`src/rtl/ast_demux.sv`:
```
// Avalon-ST packet demultiplexer: one input stream steered to TX_DIR outputs through a single output register.
// Optional drop counter port drop_cnt_o is built when AST_DMX_DROP_CNT_EN is defined.
//
// state    | meaning
// S_IDLE   | between packets; only a SOP beat opens a packet, other beats are discarded
// S_IN_PKT | inside a packet; beats follow cur_dir_q until EOP
module ast_demux #(
  parameter int DATA_IN_W     = 64,
  parameter int CHANNEL_W     = 10,
  parameter int TX_DIR        = 4,
  parameter int DIR_SEL_WIDTH = 2,
  localparam int EMPTY_W      = (DATA_IN_W / 8 > 1) ? $clog2(DATA_IN_W / 8) : 1
) (
  input  logic                                clk_i,
  input  logic                                srst_i,
  input  logic [DIR_SEL_WIDTH-1:0]            dir_i,
  input  logic [DATA_IN_W-1:0]                ast_data_i,
  input  logic                                ast_startofpacket_i,
  input  logic                                ast_endofpacket_i,
  input  logic                                ast_valid_i,
  input  logic [EMPTY_W-1:0]                  ast_empty_i,
  input  logic [CHANNEL_W-1:0]                ast_channel_i,
  output logic                                ast_ready_o,
  output logic [TX_DIR-1:0][DATA_IN_W-1:0]    ast_data_o,
  output logic [TX_DIR-1:0]                   ast_startofpacket_o,
  output logic [TX_DIR-1:0]                   ast_endofpacket_o,
  output logic [TX_DIR-1:0]                   ast_valid_o,
  output logic [TX_DIR-1:0][EMPTY_W-1:0]      ast_empty_o,
  output logic [TX_DIR-1:0][CHANNEL_W-1:0]    ast_channel_o,
  input  logic [TX_DIR-1:0]                   ast_ready_i
`ifdef AST_DMX_DROP_CNT_EN
  ,
  output logic [15:0]                         drop_cnt_o
`endif
);

  typedef enum logic {S_IDLE, S_IN_PKT} state_e;

  state_e                   state_q, state_d;
  logic [DIR_SEL_WIDTH-1:0] cur_dir_q, cur_dir_d;
  logic [DIR_SEL_WIDTH-1:0] dir_q, beat_dir;
  logic                     full_q, full_d;
  logic [DATA_IN_W-1:0]     data_q;
  logic                     sop_q, eop_q;
  logic [EMPTY_W-1:0]       empty_q;
  logic [CHANNEL_W-1:0]     chan_q;

  logic sel_rdy, accept, dir_ok, beat_fwd, drain;

  // dir_q only ever holds an in-range direction while full_q is set
  always_comb begin
    sel_rdy = 1'b0;
    for (int d = 0; d < TX_DIR; d++) begin
      if (dir_q == DIR_SEL_WIDTH'(d)) sel_rdy = ast_ready_i[d];
    end
  end

  assign ast_ready_o = srst_i && (!full_q || sel_rdy);
  assign accept      = ast_valid_i && ast_ready_o;
  assign beat_dir    = ast_startofpacket_i ? dir_i : cur_dir_q;
  assign dir_ok      = 32'(beat_dir) < TX_DIR;
  assign beat_fwd    = accept && dir_ok && (ast_startofpacket_i || state_q == S_IN_PKT);
  assign drain       = full_q && sel_rdy;
  assign full_d      = beat_fwd || (full_q && !drain);

  always_comb begin
    state_d   = state_q;
    cur_dir_d = cur_dir_q;
    if (accept) begin
      if (ast_startofpacket_i) begin
        cur_dir_d = dir_i;
        state_d   = ast_endofpacket_i ? S_IDLE : S_IN_PKT;
      end else if (state_q == S_IN_PKT && ast_endofpacket_i) begin
        state_d = S_IDLE;
      end
    end
  end

  always_ff @(posedge clk_i) begin
    if (!srst_i) begin
      state_q   <= S_IDLE;
      cur_dir_q <= '0;
      full_q    <= 1'b0;
      dir_q     <= '0;
      data_q    <= '0;
      sop_q     <= 1'b0;
      eop_q     <= 1'b0;
      empty_q   <= '0;
      chan_q    <= '0;
    end else begin
      state_q   <= state_d;
      cur_dir_q <= cur_dir_d;
      full_q    <= full_d;
      if (beat_fwd) begin
        dir_q   <= beat_dir;
        data_q  <= ast_data_i;
        sop_q   <= ast_startofpacket_i;
        eop_q   <= ast_endofpacket_i;
        empty_q <= ast_empty_i;
        chan_q  <= ast_channel_i;
      end
    end
  end

  always_comb begin
    for (int d = 0; d < TX_DIR; d++) begin
      ast_valid_o[d]         = full_q && (dir_q == DIR_SEL_WIDTH'(d));
      ast_data_o[d]          = data_q;
      ast_startofpacket_o[d] = sop_q;
      ast_endofpacket_o[d]   = eop_q;
      ast_empty_o[d]         = empty_q;
      ast_channel_o[d]       = chan_q;
    end
  end

`ifdef AST_DMX_DROP_CNT_EN
  logic        drop_evt;
  logic [15:0] drop_cnt_q;

  // one count per out-of-range packet (at its SOP) and per orphan beat in idle
  assign drop_evt = accept && ((ast_startofpacket_i && !dir_ok) ||
                               (!ast_startofpacket_i && state_q == S_IDLE));

  always_ff @(posedge clk_i) begin
    if (!srst_i) begin
      drop_cnt_q <= '0;
    end else if (drop_evt && drop_cnt_q != 16'hFFFF) begin
      drop_cnt_q <= drop_cnt_q + 16'd1;
    end
  end

  assign drop_cnt_o = drop_cnt_q;
`endif

endmodule

```
`config.mk`:
```
export PLATFORM = ihp-sg13g2
export DESIGN_NAME = ast_demux
export DESIGN_NICKNAME = d
export VERILOG_FILES = /design/src/rtl/ast_demux.sv
export SDC_FILE = /design/constraint.sdc
export NUM_CORES = 1
export LEC_CHECK = 0
export BUFFER_PORTS_ARGS = -buffer_cell sg13g2_buf_1
export CAP_MARGIN = 40
export CORE_ASPECT_RATIO = 0.5
export CORE_UTILIZATION = 25
export CTS_CLUSTER_SIZE = 8
export DETAILED_ROUTE_END_ITERATION = 16
export PLACE_DENSITY = 0.56
export SYNTH_ARGS = -nofsm -noshare
export SYNTH_HDL_FRONTEND = slang
export SYNTH_SLANG_ARGS = --single-unit
export TNS_END_PERCENT = 30
```
`constraint.sdc`:
```
create_clock -name clk_i -period 1.6 [get_ports clk_i]
set_input_delay 0.08 -clock clk_i [delete_from_list [all_inputs] [get_ports clk_i]]
set_output_delay 0.08 -clock clk_i [all_outputs]
set_load 0.01 [all_outputs]
```
After elaboration in Yosys (flattened, before gate mapping)
Index checks and enable logic that the tools add are counted.
- equal/unequal tests: 3
- mux-type cells: 8
- reduce and logical (&&, ||, !) cells: 18
- operators by type and width (cell ; number):
    logical AND 1 bit ; 10
    two-way mux 1 bit ; 7
    equality test 2 bit (second input constant) ; 2
    logical OR 1 bit ; 3
    equality test 2 x 1 -> 1 bit (second input constant) ; 1
    zero test 1 bit ; 2
    zero test 2 bit ; 1
    two-way mux 2 bit ; 1
    AND reduction 2 bit ; 1
    nonzero test 2 bit ; 1
- flip-flop bits (word level): 85
- bits of input ports: 88
- logic and storage cells: 38

Depth between registers and ports, before layout
Gate-level depths: netlist of the first run.
- depth after elaboration: 10
- mapped depth: 6
- mapped depth without buffers: 4

Worst setup path after synthesis of the first run
OpenSTA, ideal clock, no wires.
- path type: flip-flop to flip-flop
- from: register dir_q[0]
- to: register dir_q[0]
- setup time: 0.122 ns
- arrival time: 0.966 ns
- required time: 1.478 ns
- setup slack: 0.513 ns
- cell stages (with the launch flop): 7
- path buffers: 2
- clock period less this slack: 1.087 ns
- cells stage by stage: dfrbpq_1 -> mux2_1 -> nor2_2 -> or4_1 -> buf_8 -> buf_8 -> mux2_1
- word-level cells in the longest chain between the ends: 9
- elaborated cells on any way between the ends: 12
- classes of those cells: eq/ne (3); mux (4); reduce/logical (5)
- ends and longest elaborated chain (element ; RTL line ; text):
    from (decl) ; 41 ; logic [DIR_SEL_WIDTH-1:0] dir_q, beat_dir;
    from (signal assigned) ; 95 ; dir_q <= beat_dir;
    zero test 2 bit ; 54 ; if (dir_q == DIR_SEL_WIDTH'(d)) sel_rdy = ast_ready_i[d];
    two-way mux 1 bit (3 in series) ; 54 ;
    two-way mux 1 bit (*) ; 54 ;
    logical OR 1 bit (*) ; 58 ; assign ast_ready_o = srst_i && (!full_q || sel_rdy);
    logical AND 1 bit (*) ; 58 ;
    logical AND 1 bit (*) ; 59 ; assign accept = ast_valid_i && ast_ready_o;
    logical AND 1 bit (*) ; 62 ; assign beat_fwd = accept && dir_ok && (ast_startofpacket_i || state_q == S_IN_PKT);
Every way passes the cells marked *; elsewhere a longest branch is shown, timed or not.
A chain may end at the register's enable or synchronous reset.

Worst setup path in the final report of the first run
- from: register dir_q[0]
- to: register data_q[45]
- word-level cells in the longest chain between the ends: 9
- elaborated cells on any way between the ends: 12
- classes of those cells: eq/ne (3); mux (4); reduce/logical (5)
- ends and longest elaborated chain (element ; RTL line ; text):
    zero test 2 bit ; 54 ;
    two-way mux 1 bit (3 in series) ; 54 ;
    two-way mux 1 bit (*) ; 54 ;
    logical OR 1 bit (*) ; 58 ;
    logical AND 1 bit (*) ; 58 ;
    logical AND 1 bit (*) ; 59 ;
    logical AND 1 bit (*) ; 62 ;
    to (signal assigned) ; 96 ; data_q <= ast_data_i;
    to (decl) ; 43 ; logic [DATA_IN_W-1:0] data_q;
Marked as above.

==> flow_metrics.tcl, run 1 <==
set metrics [dict create \
    switching_share_pct 19.30 \
    fin_setup_tns_ps 0 \
    drtIter0Drc 139 \
    crit_arrival_ps 1590 \
    crit_chain "mux2_1 > nor2_2 > or4_1 > buf_8 > buf_1 > mux2_1" \
    gr-total-overflow 0 \
    antenna_found_initial 0 \
    cp_max_fo 8 \
    first_pass_iters 4 \
    p_int_w 0.004982 \
    setup_viol 0 \
    synth_area_um2 8749 \
    portBuffers 408 \
    cts_root_buffer "buf_8" \
    crit_top_cell "mux2_1" \
    finalNetCount 988 \
    gp_congestion 0.5012 \
    worstMarginPinSlew_ps 220.2 \
    pin_count 409 \
    critPathSlowestCell "dfrbpq_1" \
    grtUsageTotal_pct 6.521 \
    period_needed_ps 1419 \
    drc 0 \
    power_w 0.006175 \
    dieArea_um2 50110 \
    crit_path_max_incr_delay_ps 230 \
    postCtsSetupBuffers 0 \
    via_count 4021 \
    die_h_um 167.3 \
    cts_tree "done" \
    skew_ps 3.380 \
    layout_setup_ws_ps 181.1 \
    grt_pass1_vias 4223 \
    endpoint_kind "flop" \
    violations "max-fanout violations" \
    clk_pin_slew_ps 30 \
    area_delta_synth_final_pct 44.30 \
    grt_max_degree 17 \
    ys_seq_area_share_pct 47.59 \
    htree_num_levels 4 \
    dp_hpwl_mm 21.32 \
    wl_mm 25.48 \
    slew_headroom_pct 91.22 \
    cts.path.max_buffers 2 \
    crit_type "flop to flop" \
    chipWidth_um 299.6 \
    drv_cap 0 \
    synth.distinct_cells 19 \
    start_kind "flop" \
    wl_per_cell_um 28.03 \
    final_util_pct 37.21 \
    seqPwrFrac_pct 51.1 \
    dp_slack_ps 194.8 \
    min_path_type "input pin to flop" \
    fanout_violations 1 \
    synth_seq_cells 85 \
    taps 0 \
    viasPerCell 4.424 \
    start_util_pct 25.79 \
    report.final.slew_viol_count 0 \
    power_frac_clock_pct 35.8 \
    p_sw_w 0.001192 \
    holdWs_ps 19.93 \
    yosysWarnings 1 \
    syn-instance-count 540 \
    cts_sinks 85 \
    core_um2 33930 \
    row_count 34 \
    finalHoldViolCount 0 \
    status "finished with violations" \
    synth_area_per_cell_um2 16.20 \
    ir_drop_mv 8.999 \
    rsz0062_at_grt "false" \
    diodes 0 \
    drtAntennaViolNets 0 \
    worstSkewPairLatency_ps 290 \
    fmax_mhz 704.8 \
    powerDensity_nw_per_um2 489.1 \
    layout_worst_path_cycle_share_pct 88.68 \
    drive_gt1_share_pct 2.750 \
    grt_pass1_wl_mm 37.12 \
    leakagePower_nw 1412 \
    crit_required_ps 1770 \
    numCtsBuffers 17 \
    combPwrFrac_pct 13.1 \
]
-- worst max-delay path: cells and delay by family (launching register included) --
family,cells,cell delay (ps)
buffers and inverters,2,310
multiplexers,2,390
flip-flops,1,230
AND/OR/NAND/NOR,2,360
-- cells in the mapped netlist, drive strengths merged --
master | instances | area share [%]
tiehi | 1 | 0.083
inv | 4 | 0.25
a21oi | 1 | 0.10
nor4 | 1 | 0.12
dfrbpq | 85 | 48
nand2 | 2 | 0.17
and2 | 84 | 8.7
or4 | 2 | 0.33
a221oi | 1 | 0.17
nand2b | 1 | 0.10
nor2 | 8 | 0.75
buf | 258 | 23
nor3 | 3 | 0.31
or3 | 1 | 0.15
mux2 | 86 | 18
o21ai | 1 | 0.10
a21o | 1 | 0.15
-- registers in the layout, indices dropped and copies added, names as in the netlist --
register   flops
sop_q          1
cur_dir_q      2
state_q        1
data_q        64
empty_q        3
eop_q          1
chan_q        10
full_q         1
dir_q          2
-- area by class of cell --
class	instances	area [µm²]
fill	2190	21300
multi-input combinational	192	2537
inverter	4	21.77
timing repair buffer	515	4476
sequential	85	4164
tie	85	616.9
clock inverter	11	59.88
clock buffer	17	749.3
-- cell usage in the layout (no fill, tap or decap) --
cell type / synthesis / routed
buf_8: 9 / 3
and2_1: 84 / 84
tiehi: 1 / 85
o21ai_1: 1 / 1
nor2_2: 2 / 2
a21oi_1: 1 / 1
mux2_1: 86 / 86
dlygate4sd3_1: 0 / 77
a21o_1: 1 / 1
or3_1: 1 / 1
buf_16: 0 / 16
inv_1: 4 / 15
dfrbpq_1: 85 / 85
nor2_1: 6 / 6
nand2b_1: 1 / 1
buf_1: 249 / 432
buf_2: 0 / 4
nor4_1: 1 / 1
nor3_1: 3 / 3
a221oi_1: 1 / 1
nand2_1: 2 / 2
or4_1: 2 / 2
-- cells by family after synthesis --
group / synth area share (%)
muxes: 17.83
buffers and inverters: 23.33
AOI/OAI and AO/OA: 0.5185
DFF: 47.59
other: 0.08295
and+or+nand+nor: 10.64
-- timing repair --
action	CTS	global route
resized for setup	0	0
hold endpoints to repair	77	0
hold buffers	77	0
-- stage by stage --
| stage | instance area [µm²] | std cells |
|---|---|---|
| detailed placement | 10560 | 804 |
| global route | 12620 | 909 |
| CTS | 12620 | 909 |
| finish | 12620 | 909 |
| floorplan | 9359 | 624 |
| global placement | 10560 | 804 |
-- power groups by stage --
| stage | combinational [W] | sequential [W] | clock [W] |
|---|---|---|---|
| 6_report | 0.000809 | 0.00315 | 0.00221 |
| 3_3_place_gp | 0.000705 | 0.00318 | 0 |
| 4_1_cts | 0.000825 | 0.00316 | 0.00228 |
| 3_5_place_dp | 0.000702 | 0.00318 | 0 |
| 2_1_floorplan | 0.000470 | 0.00317 | 0 |
| 5_1_grt | 0.000878 | 0.00318 | 0.00237 |
-- path summary, 6_finish.rpt --
path                     start         end  slack [ps]  depth (start not counted)
max                   dir_q[0]  data_q[45]         180                          6
min          ast_endofpacket_i     state_q          20                          2
max reg2reg           dir_q[0]  data_q[45]         180                          6
min reg2reg            state_q     state_q         340                          2
-- routing by layer --
metal	wire length, µm	part of all wire (%)	vias to the layer above	GRT usage, %
Metal1	-	-	2200	-
Metal2	17820	70	1789	20.05
Metal3	7452	29	32	7.413
Metal4	205	0.80	0	0
Metal5	0	0	-	0
(Power assumes the default switching activity.)
==> inputs of run 2 (changes only) <==
--- a/config.mk
+++ b/config.mk
@@ -12,6 +12,7 @@
 export CTS_CLUSTER_SIZE = 8
 export DETAILED_ROUTE_END_ITERATION = 16
 export PLACE_DENSITY = 0.56
+export SKIP_CTS_REPAIR_TIMING = 1
 export SYNTH_ARGS = -nofsm -noshare
 export SYNTH_HDL_FRONTEND = slang
 export SYNTH_SLANG_ARGS = --single-unit
==> constraint.sdc (replaced) <==
create_clock -name clk_i -period 1.6 [get_ports clk_i]
set_input_delay 0.16 -clock clk_i [delete_from_list [all_inputs] [get_ports clk_i]]
set_output_delay 0.16 -clock clk_i [all_outputs]
set_load 0.01 [all_outputs]
==> run 2 against run 1 <==
The run still ends with max-fanout violations unresolved. Total power shrank 1.7%. Worst setup slack gained 0.98 ps. Sequential cell count is the same. First-iteration DRC count grew 19%.
==> flow_metrics.tcl, run 2 (same netlist as run 1, synthesis figures left out) <==
set metrics [dict create \
    status "finished with violations" \
    violations "max-fanout violations" \
    diodes 0 \
    final_common_cell "buf_1" \
    worstMarginPinSlew_ps 221.3 \
    largest_reg_flops 64 \
    gr-total-overflow 0 \
    grt_max_degree 17 \
    finalNetCount 910 \
    pin_count 409 \
    start_kind "flop" \
    final_util_pct 33.58 \
    crit_path_max_incr_delay_ps 230 \
    critPathSlowestCell "or4_1" \
    drv_cap 0 \
    path_delay_family "multiplexers" \
    viasPerCell 4.381 \
    finalHoldViolCount 0 \
    htree_num_levels 4 \
    clk_pin_slew_ps 30 \
    fin_setup_tns_ps 0 \
    combPwrFrac_pct 11.4 \
    hold_depth 2 \
    instances_no_fill 831 \
    start_util_pct 25.79 \
    drive_gt1_share_pct 3.369 \
    antenna_found_initial 0 \
    core_um2 33930 \
    area_delta_synth_final_pct 30.22 \
    endpoint_kind "flop" \
    crit_arrival_ps 1590 \
    slew_headroom_pct 91.18 \
    drtAntennaViolNets 0 \
    top_regs "data_q: 64 flops, chan_q: 10 flops, empty_q: 3 flops" \
    layout_worst_path_cycle_share_pct 88.62 \
    first_pass_iters 4 \
    min-delay-start "ast_data_i[61]" \
    fmax_mhz 705.3 \
    chipWidth_um 299.6 \
    worstSkewPairLatency_ps 290 \
    crit_required_ps 1770 \
    die_h_um 167.3 \
    ir_drop_mv 6.874 \
    grtUsageTotal_pct 6.296 \
    min_path_type "input pin to flop" \
    cp_max_fo 8 \
    seqPwrFrac_pct 52.0 \
    numCtsBuffers 17 \
    cp_num_buf_inv 2 \
    leakagePower_nw 1466 \
    cts_root_buffer "buf_8" \
    skew_ps 5.693 \
    worstHoldEndpoint "data_q[61]" \
    startpoint "dir_q[0]" \
    cts_tree "done" \
    crit_top_cell "mux2_1" \
    dieArea_um2 50110 \
    drc 0 \
    row_count 34 \
    gp_congestion 0.4962 \
    grt_pass1_vias 3915 \
    reg2reg_slack_ps 180 \
    crit_type "flop to flop" \
    period_needed_ps 1418 \
    switching_share_pct 19.46 \
    portBuffers 408 \
    p_sw_w 0.001180 \
    dp_hpwl_mm 21.33 \
    taps 0 \
    cts.path.max_buffers 2 \
    top_register "data_q" \
    wl_mm 24.64 \
    report.final.slew_viol_count 0 \
    powerDensity_nw_per_um2 532.5 \
    worstReg2RegEnd "data_q[16]" \
    p_int_w 0.004885 \
    rsz0062_at_grt "false" \
    drtIter0Drc 166 \
    power_frac_clock_pct 36.6 \
    final_cell_mix "buf_1 (428), mux2_1 (86), dfrbpq_1 (85), tiehi (85), and2_1 (84)" \
    via_count 3641 \
    dp.cells 803 \
    setup_viol 0 \
    n_fill_cell 2249 \
    r2r_cells 6 \
    cts_sinks 85 \
    r2r_start "dir_q[0]" \
    fanout_violations 1 \
    crit_chain "mux2_1 > nor2_2 > or4_1 > buf_4 > buf_1 > mux2_1" \
    wl_per_cell_um 29.65 \
    grt_pass1_wl_mm 35.19 \
]
-- run 2: cell count changes in the layout (fill, tap and decap cells not counted), sizes merged --
cell and delta:
buf -1, dlygate4sd3 -77
-- run 2: routing by layer --
metal / global-route usage (%) / vias up / routed length (µm)
Metal1: - / 2039 / -
Metal2: 19.62 / 1590 / 17640
Metal3: 6.947 / 12 / 6912
Metal4: 0 / 0 / 88
Metal5: 0 / - / 0
-- run 2: stage by stage --
step / setup WS, ps / cell area, µm² / hold WS, ps / power, W
4_1_cts: 176.9 / 11390 / 34.44 / 0.006152
3_3_place_gp: 217.4 / 10580 / 322.9 / 0.003884
3_5_place_dp: 179.4 / 10580 / 327.3 / 0.003890
2_1_floorplan: 512.5 / 9359 / 243.6 / 0.003636
5_1_grt: 80.31 / 11390 / 18.48 / 0.006309
6_report: 182.1 / 11390 / 53.38 / 0.006067
-- run 2: how the worst max path moves through the flow --
| stage | to | slack (ps) | cells past startpoint |
|---|---|---|---|
| 4_1_cts | data_q[16] | 180 | 6 |
| 2_1_floorplan | dir_q[0] | 510 | 6 |
| 3_3_place_gp | data_q[56] | 220 | 6 |
| 5_1_grt | data_q[16] | 80 | 6 |
| 6_report | data_q[16] | 180 | 6 |
| 3_5_place_dp | data_q[16] | 180 | 6 |
-- run 2: area by class of cell --
class	count	area (µm²)	share of cell area, %
Sequential cell	85	4164	36.55
Timing Repair Buffer	437	3244	28.48
Multi-Input combinational cell	192	2537	22.26
Clock buffer	17	749.3	6.577
Tie cell	85	616.9	5.415
Clock inverter	11	59.88	0.5256
Inverter	4	21.77	0.1911
-- run 2: power by group through the flow --
stage / registers [W] / clock network [W] / logic, W
2_1_floorplan: 0.00317 / 0 / 0.000470
3_3_place_gp: 0.00318 / 0 / 0.000706
3_5_place_dp: 0.00319 / 0 / 0.000704
4_1_cts: 0.00316 / 0.00229 / 0.000706
5_1_grt: 0.00318 / 0.00238 / 0.000752
6_report: 0.00316 / 0.00222 / 0.000690
==> inputs of run 3 (changes only) <==
--- a/config.mk
+++ b/config.mk
@@ -8,10 +8,10 @@
 export BUFFER_PORTS_ARGS = -buffer_cell sg13g2_buf_1
 export CAP_MARGIN = 40
 export CORE_ASPECT_RATIO = 0.5
-export CORE_UTILIZATION = 25
+export CORE_UTILIZATION = 43
 export CTS_CLUSTER_SIZE = 8
 export DETAILED_ROUTE_END_ITERATION = 16
-export PLACE_DENSITY = 0.56
+export PLACE_DENSITY = 0.87
 export SKIP_CTS_REPAIR_TIMING = 1
 export SYNTH_ARGS = -nofsm -noshare
 export SYNTH_HDL_FRONTEND = slang
==> run 3 against run 2 <==
Wire length fell by 3.8%. Largest cell class unchanged. Final area fell by 0.48%. Core utilization rose by 24 points. Global-route usage rose by 2.8 points. The run still ends with max-fanout violations unresolved. Via count rose by 4.6%. Clock power barely moved. Register-to-register slack barely moved. Highest routed layer unchanged.
==> flow_metrics.tcl, run 3 (same netlist as run 1, synthesis figures left out) <==
set metrics [dict create \
    viasPerCell 4.574 \
    skew_ps 5.682 \
    worstMarginPinSlew_ps 234.7 \
    htree_num_levels 4 \
    dieArea_um2 32160 \
    seqCellArea_um2 4164 \
    drtAntennaViolNets 0 \
    wl_per_cell_um 28.47 \
    final_cell_mix "buf_1 (437), mux2_1 (86), dfrbpq_1 (85), tiehi (85), and2_1 (84)" \
    numCtsBuffers 17 \
    report.final.slew_viol_count 0 \
    fanout_violations 1 \
    slew_headroom_pct 90.64 \
    hold_depth 2 \
    instances_no_fill 833 \
    first_pass_iters 4 \
    area_delta_synth_final_pct 29.59 \
    crit_required_ps 1770 \
    crit_arrival_ps 1600 \
    pin_count 409 \
    leakagePower_nw 594.4 \
    gr-total-overflow 0 \
    endpoint_kind "flop" \
    taps 0 \
    grt_pass1_wl_mm 32.40 \
    min_path_type "input pin to flop" \
    antenna_found_initial 0 \
    cts.path.max_buffers 2 \
    crit_chain "mux2_1 > nor2_2 > or4_1 > buf_1 > buf_1 > mux2_1" \
    ir_drop_mv 8.252 \
    grtUsageTotal_pct 9.125 \
    r2r_start "dir_q[0]" \
    cts_sinks 85 \
    finalHoldViolCount 0 \
    top_regs "data_q: 64 flops, chan_q: 10 flops, empty_q: 3 flops" \
    powerDensity_nw_per_um2 533.9 \
    clk_pin_slew_ps 30 \
    rsz0062_at_grt "false" \
    largest_reg_flops 64 \
    dp_slack_ps 184.6 \
    path_delay_family "buffers and inverters" \
    grt_max_degree 17 \
    layout_worst_path_cycle_share_pct 89.54 \
    top_register "data_q" \
    cp_max_fo 8 \
    grt_pass1_vias 3778 \
    diodes 0 \
    cts_root_buffer "buf_8" \
    multiInputGateArea_um2 2537 \
    critPathSlowestCell "buf_1" \
    drtIter0Drc 167 \
    crit_path_max_incr_delay_ps 250 \
    setup_viol 0 \
    crit_type "flop to flop" \
    cp_num_buf_inv 2 \
    period_needed_ps 1433 \
    start_kind "flop" \
    cts_tree "done" \
    core_um2 19770 \
    die_h_um 135.9 \
    status "finished with violations" \
    chipWidth_um 236.7 \
    via_count 3810 \
    gp_congestion 0.5853 \
    min-delay-start "ast_data_i[9]" \
    drv_cap 0 \
    dp_hpwl_mm 20.51 \
    worstHoldEndpoint "data_q[9]" \
    worstSkewPairLatency_ps 290 \
    drive_gt1_share_pct 2.521 \
    portBuffers 408 \
    layout_setup_ws_ps 167.3 \
    final_common_cell "buf_1" \
    violations "max-fanout violations" \
    r2r_cells 6 \
    n_fill_cell 1086 \
    wl_mm 23.71 \
    finalNetCount 912 \
    worstReg2RegEnd "data_q[54]" \
    row_count 26 \
    drc 0 \
    fmax_mhz 698.0 \
    reg2reg_slack_ps 170 \
    holdWs_ps 55.22 \
    dp.cells 805 \
    fin_setup_tns_ps 0 \
    start_util_pct 44.26 \
]
-- run 3: cell type report --
class	instances	area share (%)
Multi-Input combinational cell	192	22.37
Inverter	4	0.1920
Clock buffer	17	6.609
Timing Repair Buffer	439	28.13
Sequential cell	85	36.73
Clock inverter	11	0.5281
Tie cell	85	5.441
-- run 3: how the worst max path moves through the flow --
stage                 endpoint      from  cells after the start
floorplan             dir_q[0]  dir_q[0]                      6
global placement    data_q[40]  dir_q[0]                      6
detailed placement  data_q[40]  dir_q[0]                      6
CTS                 data_q[40]  dir_q[0]                      6
global route        data_q[40]  dir_q[0]                      6
finish              data_q[54]  dir_q[0]                      6
-- run 3: through the flow --
stage / utilization (%) / cell area (µm²) / total power [W]
3_3_place_gp: 53.27 / 10530 / 0.003848
4_1_cts: 57.36 / 11340 / 0.006110
6_report: 57.36 / 11340 / 0.006054
2_1_floorplan: - / 9359 / 0.003636
3_5_place_dp: 53.27 / 10530 / 0.003874
5_1_grt: 57.36 / 11340 / 0.006260
-- run 3: routing by layer --
metal	GRT usage, %	wire length [µm]
Metal5	0	0
Metal4	0.08425	360
Metal3	11.09	7678
Metal2	27.38	15670
-- run 3: power breakdown --
group          total [W]  internal [W]  switching (W)
registers        0.00315       0.00305      0.0000989
clock network    0.00221       0.00151       0.000695
logic           0.000693      0.000311       0.000382
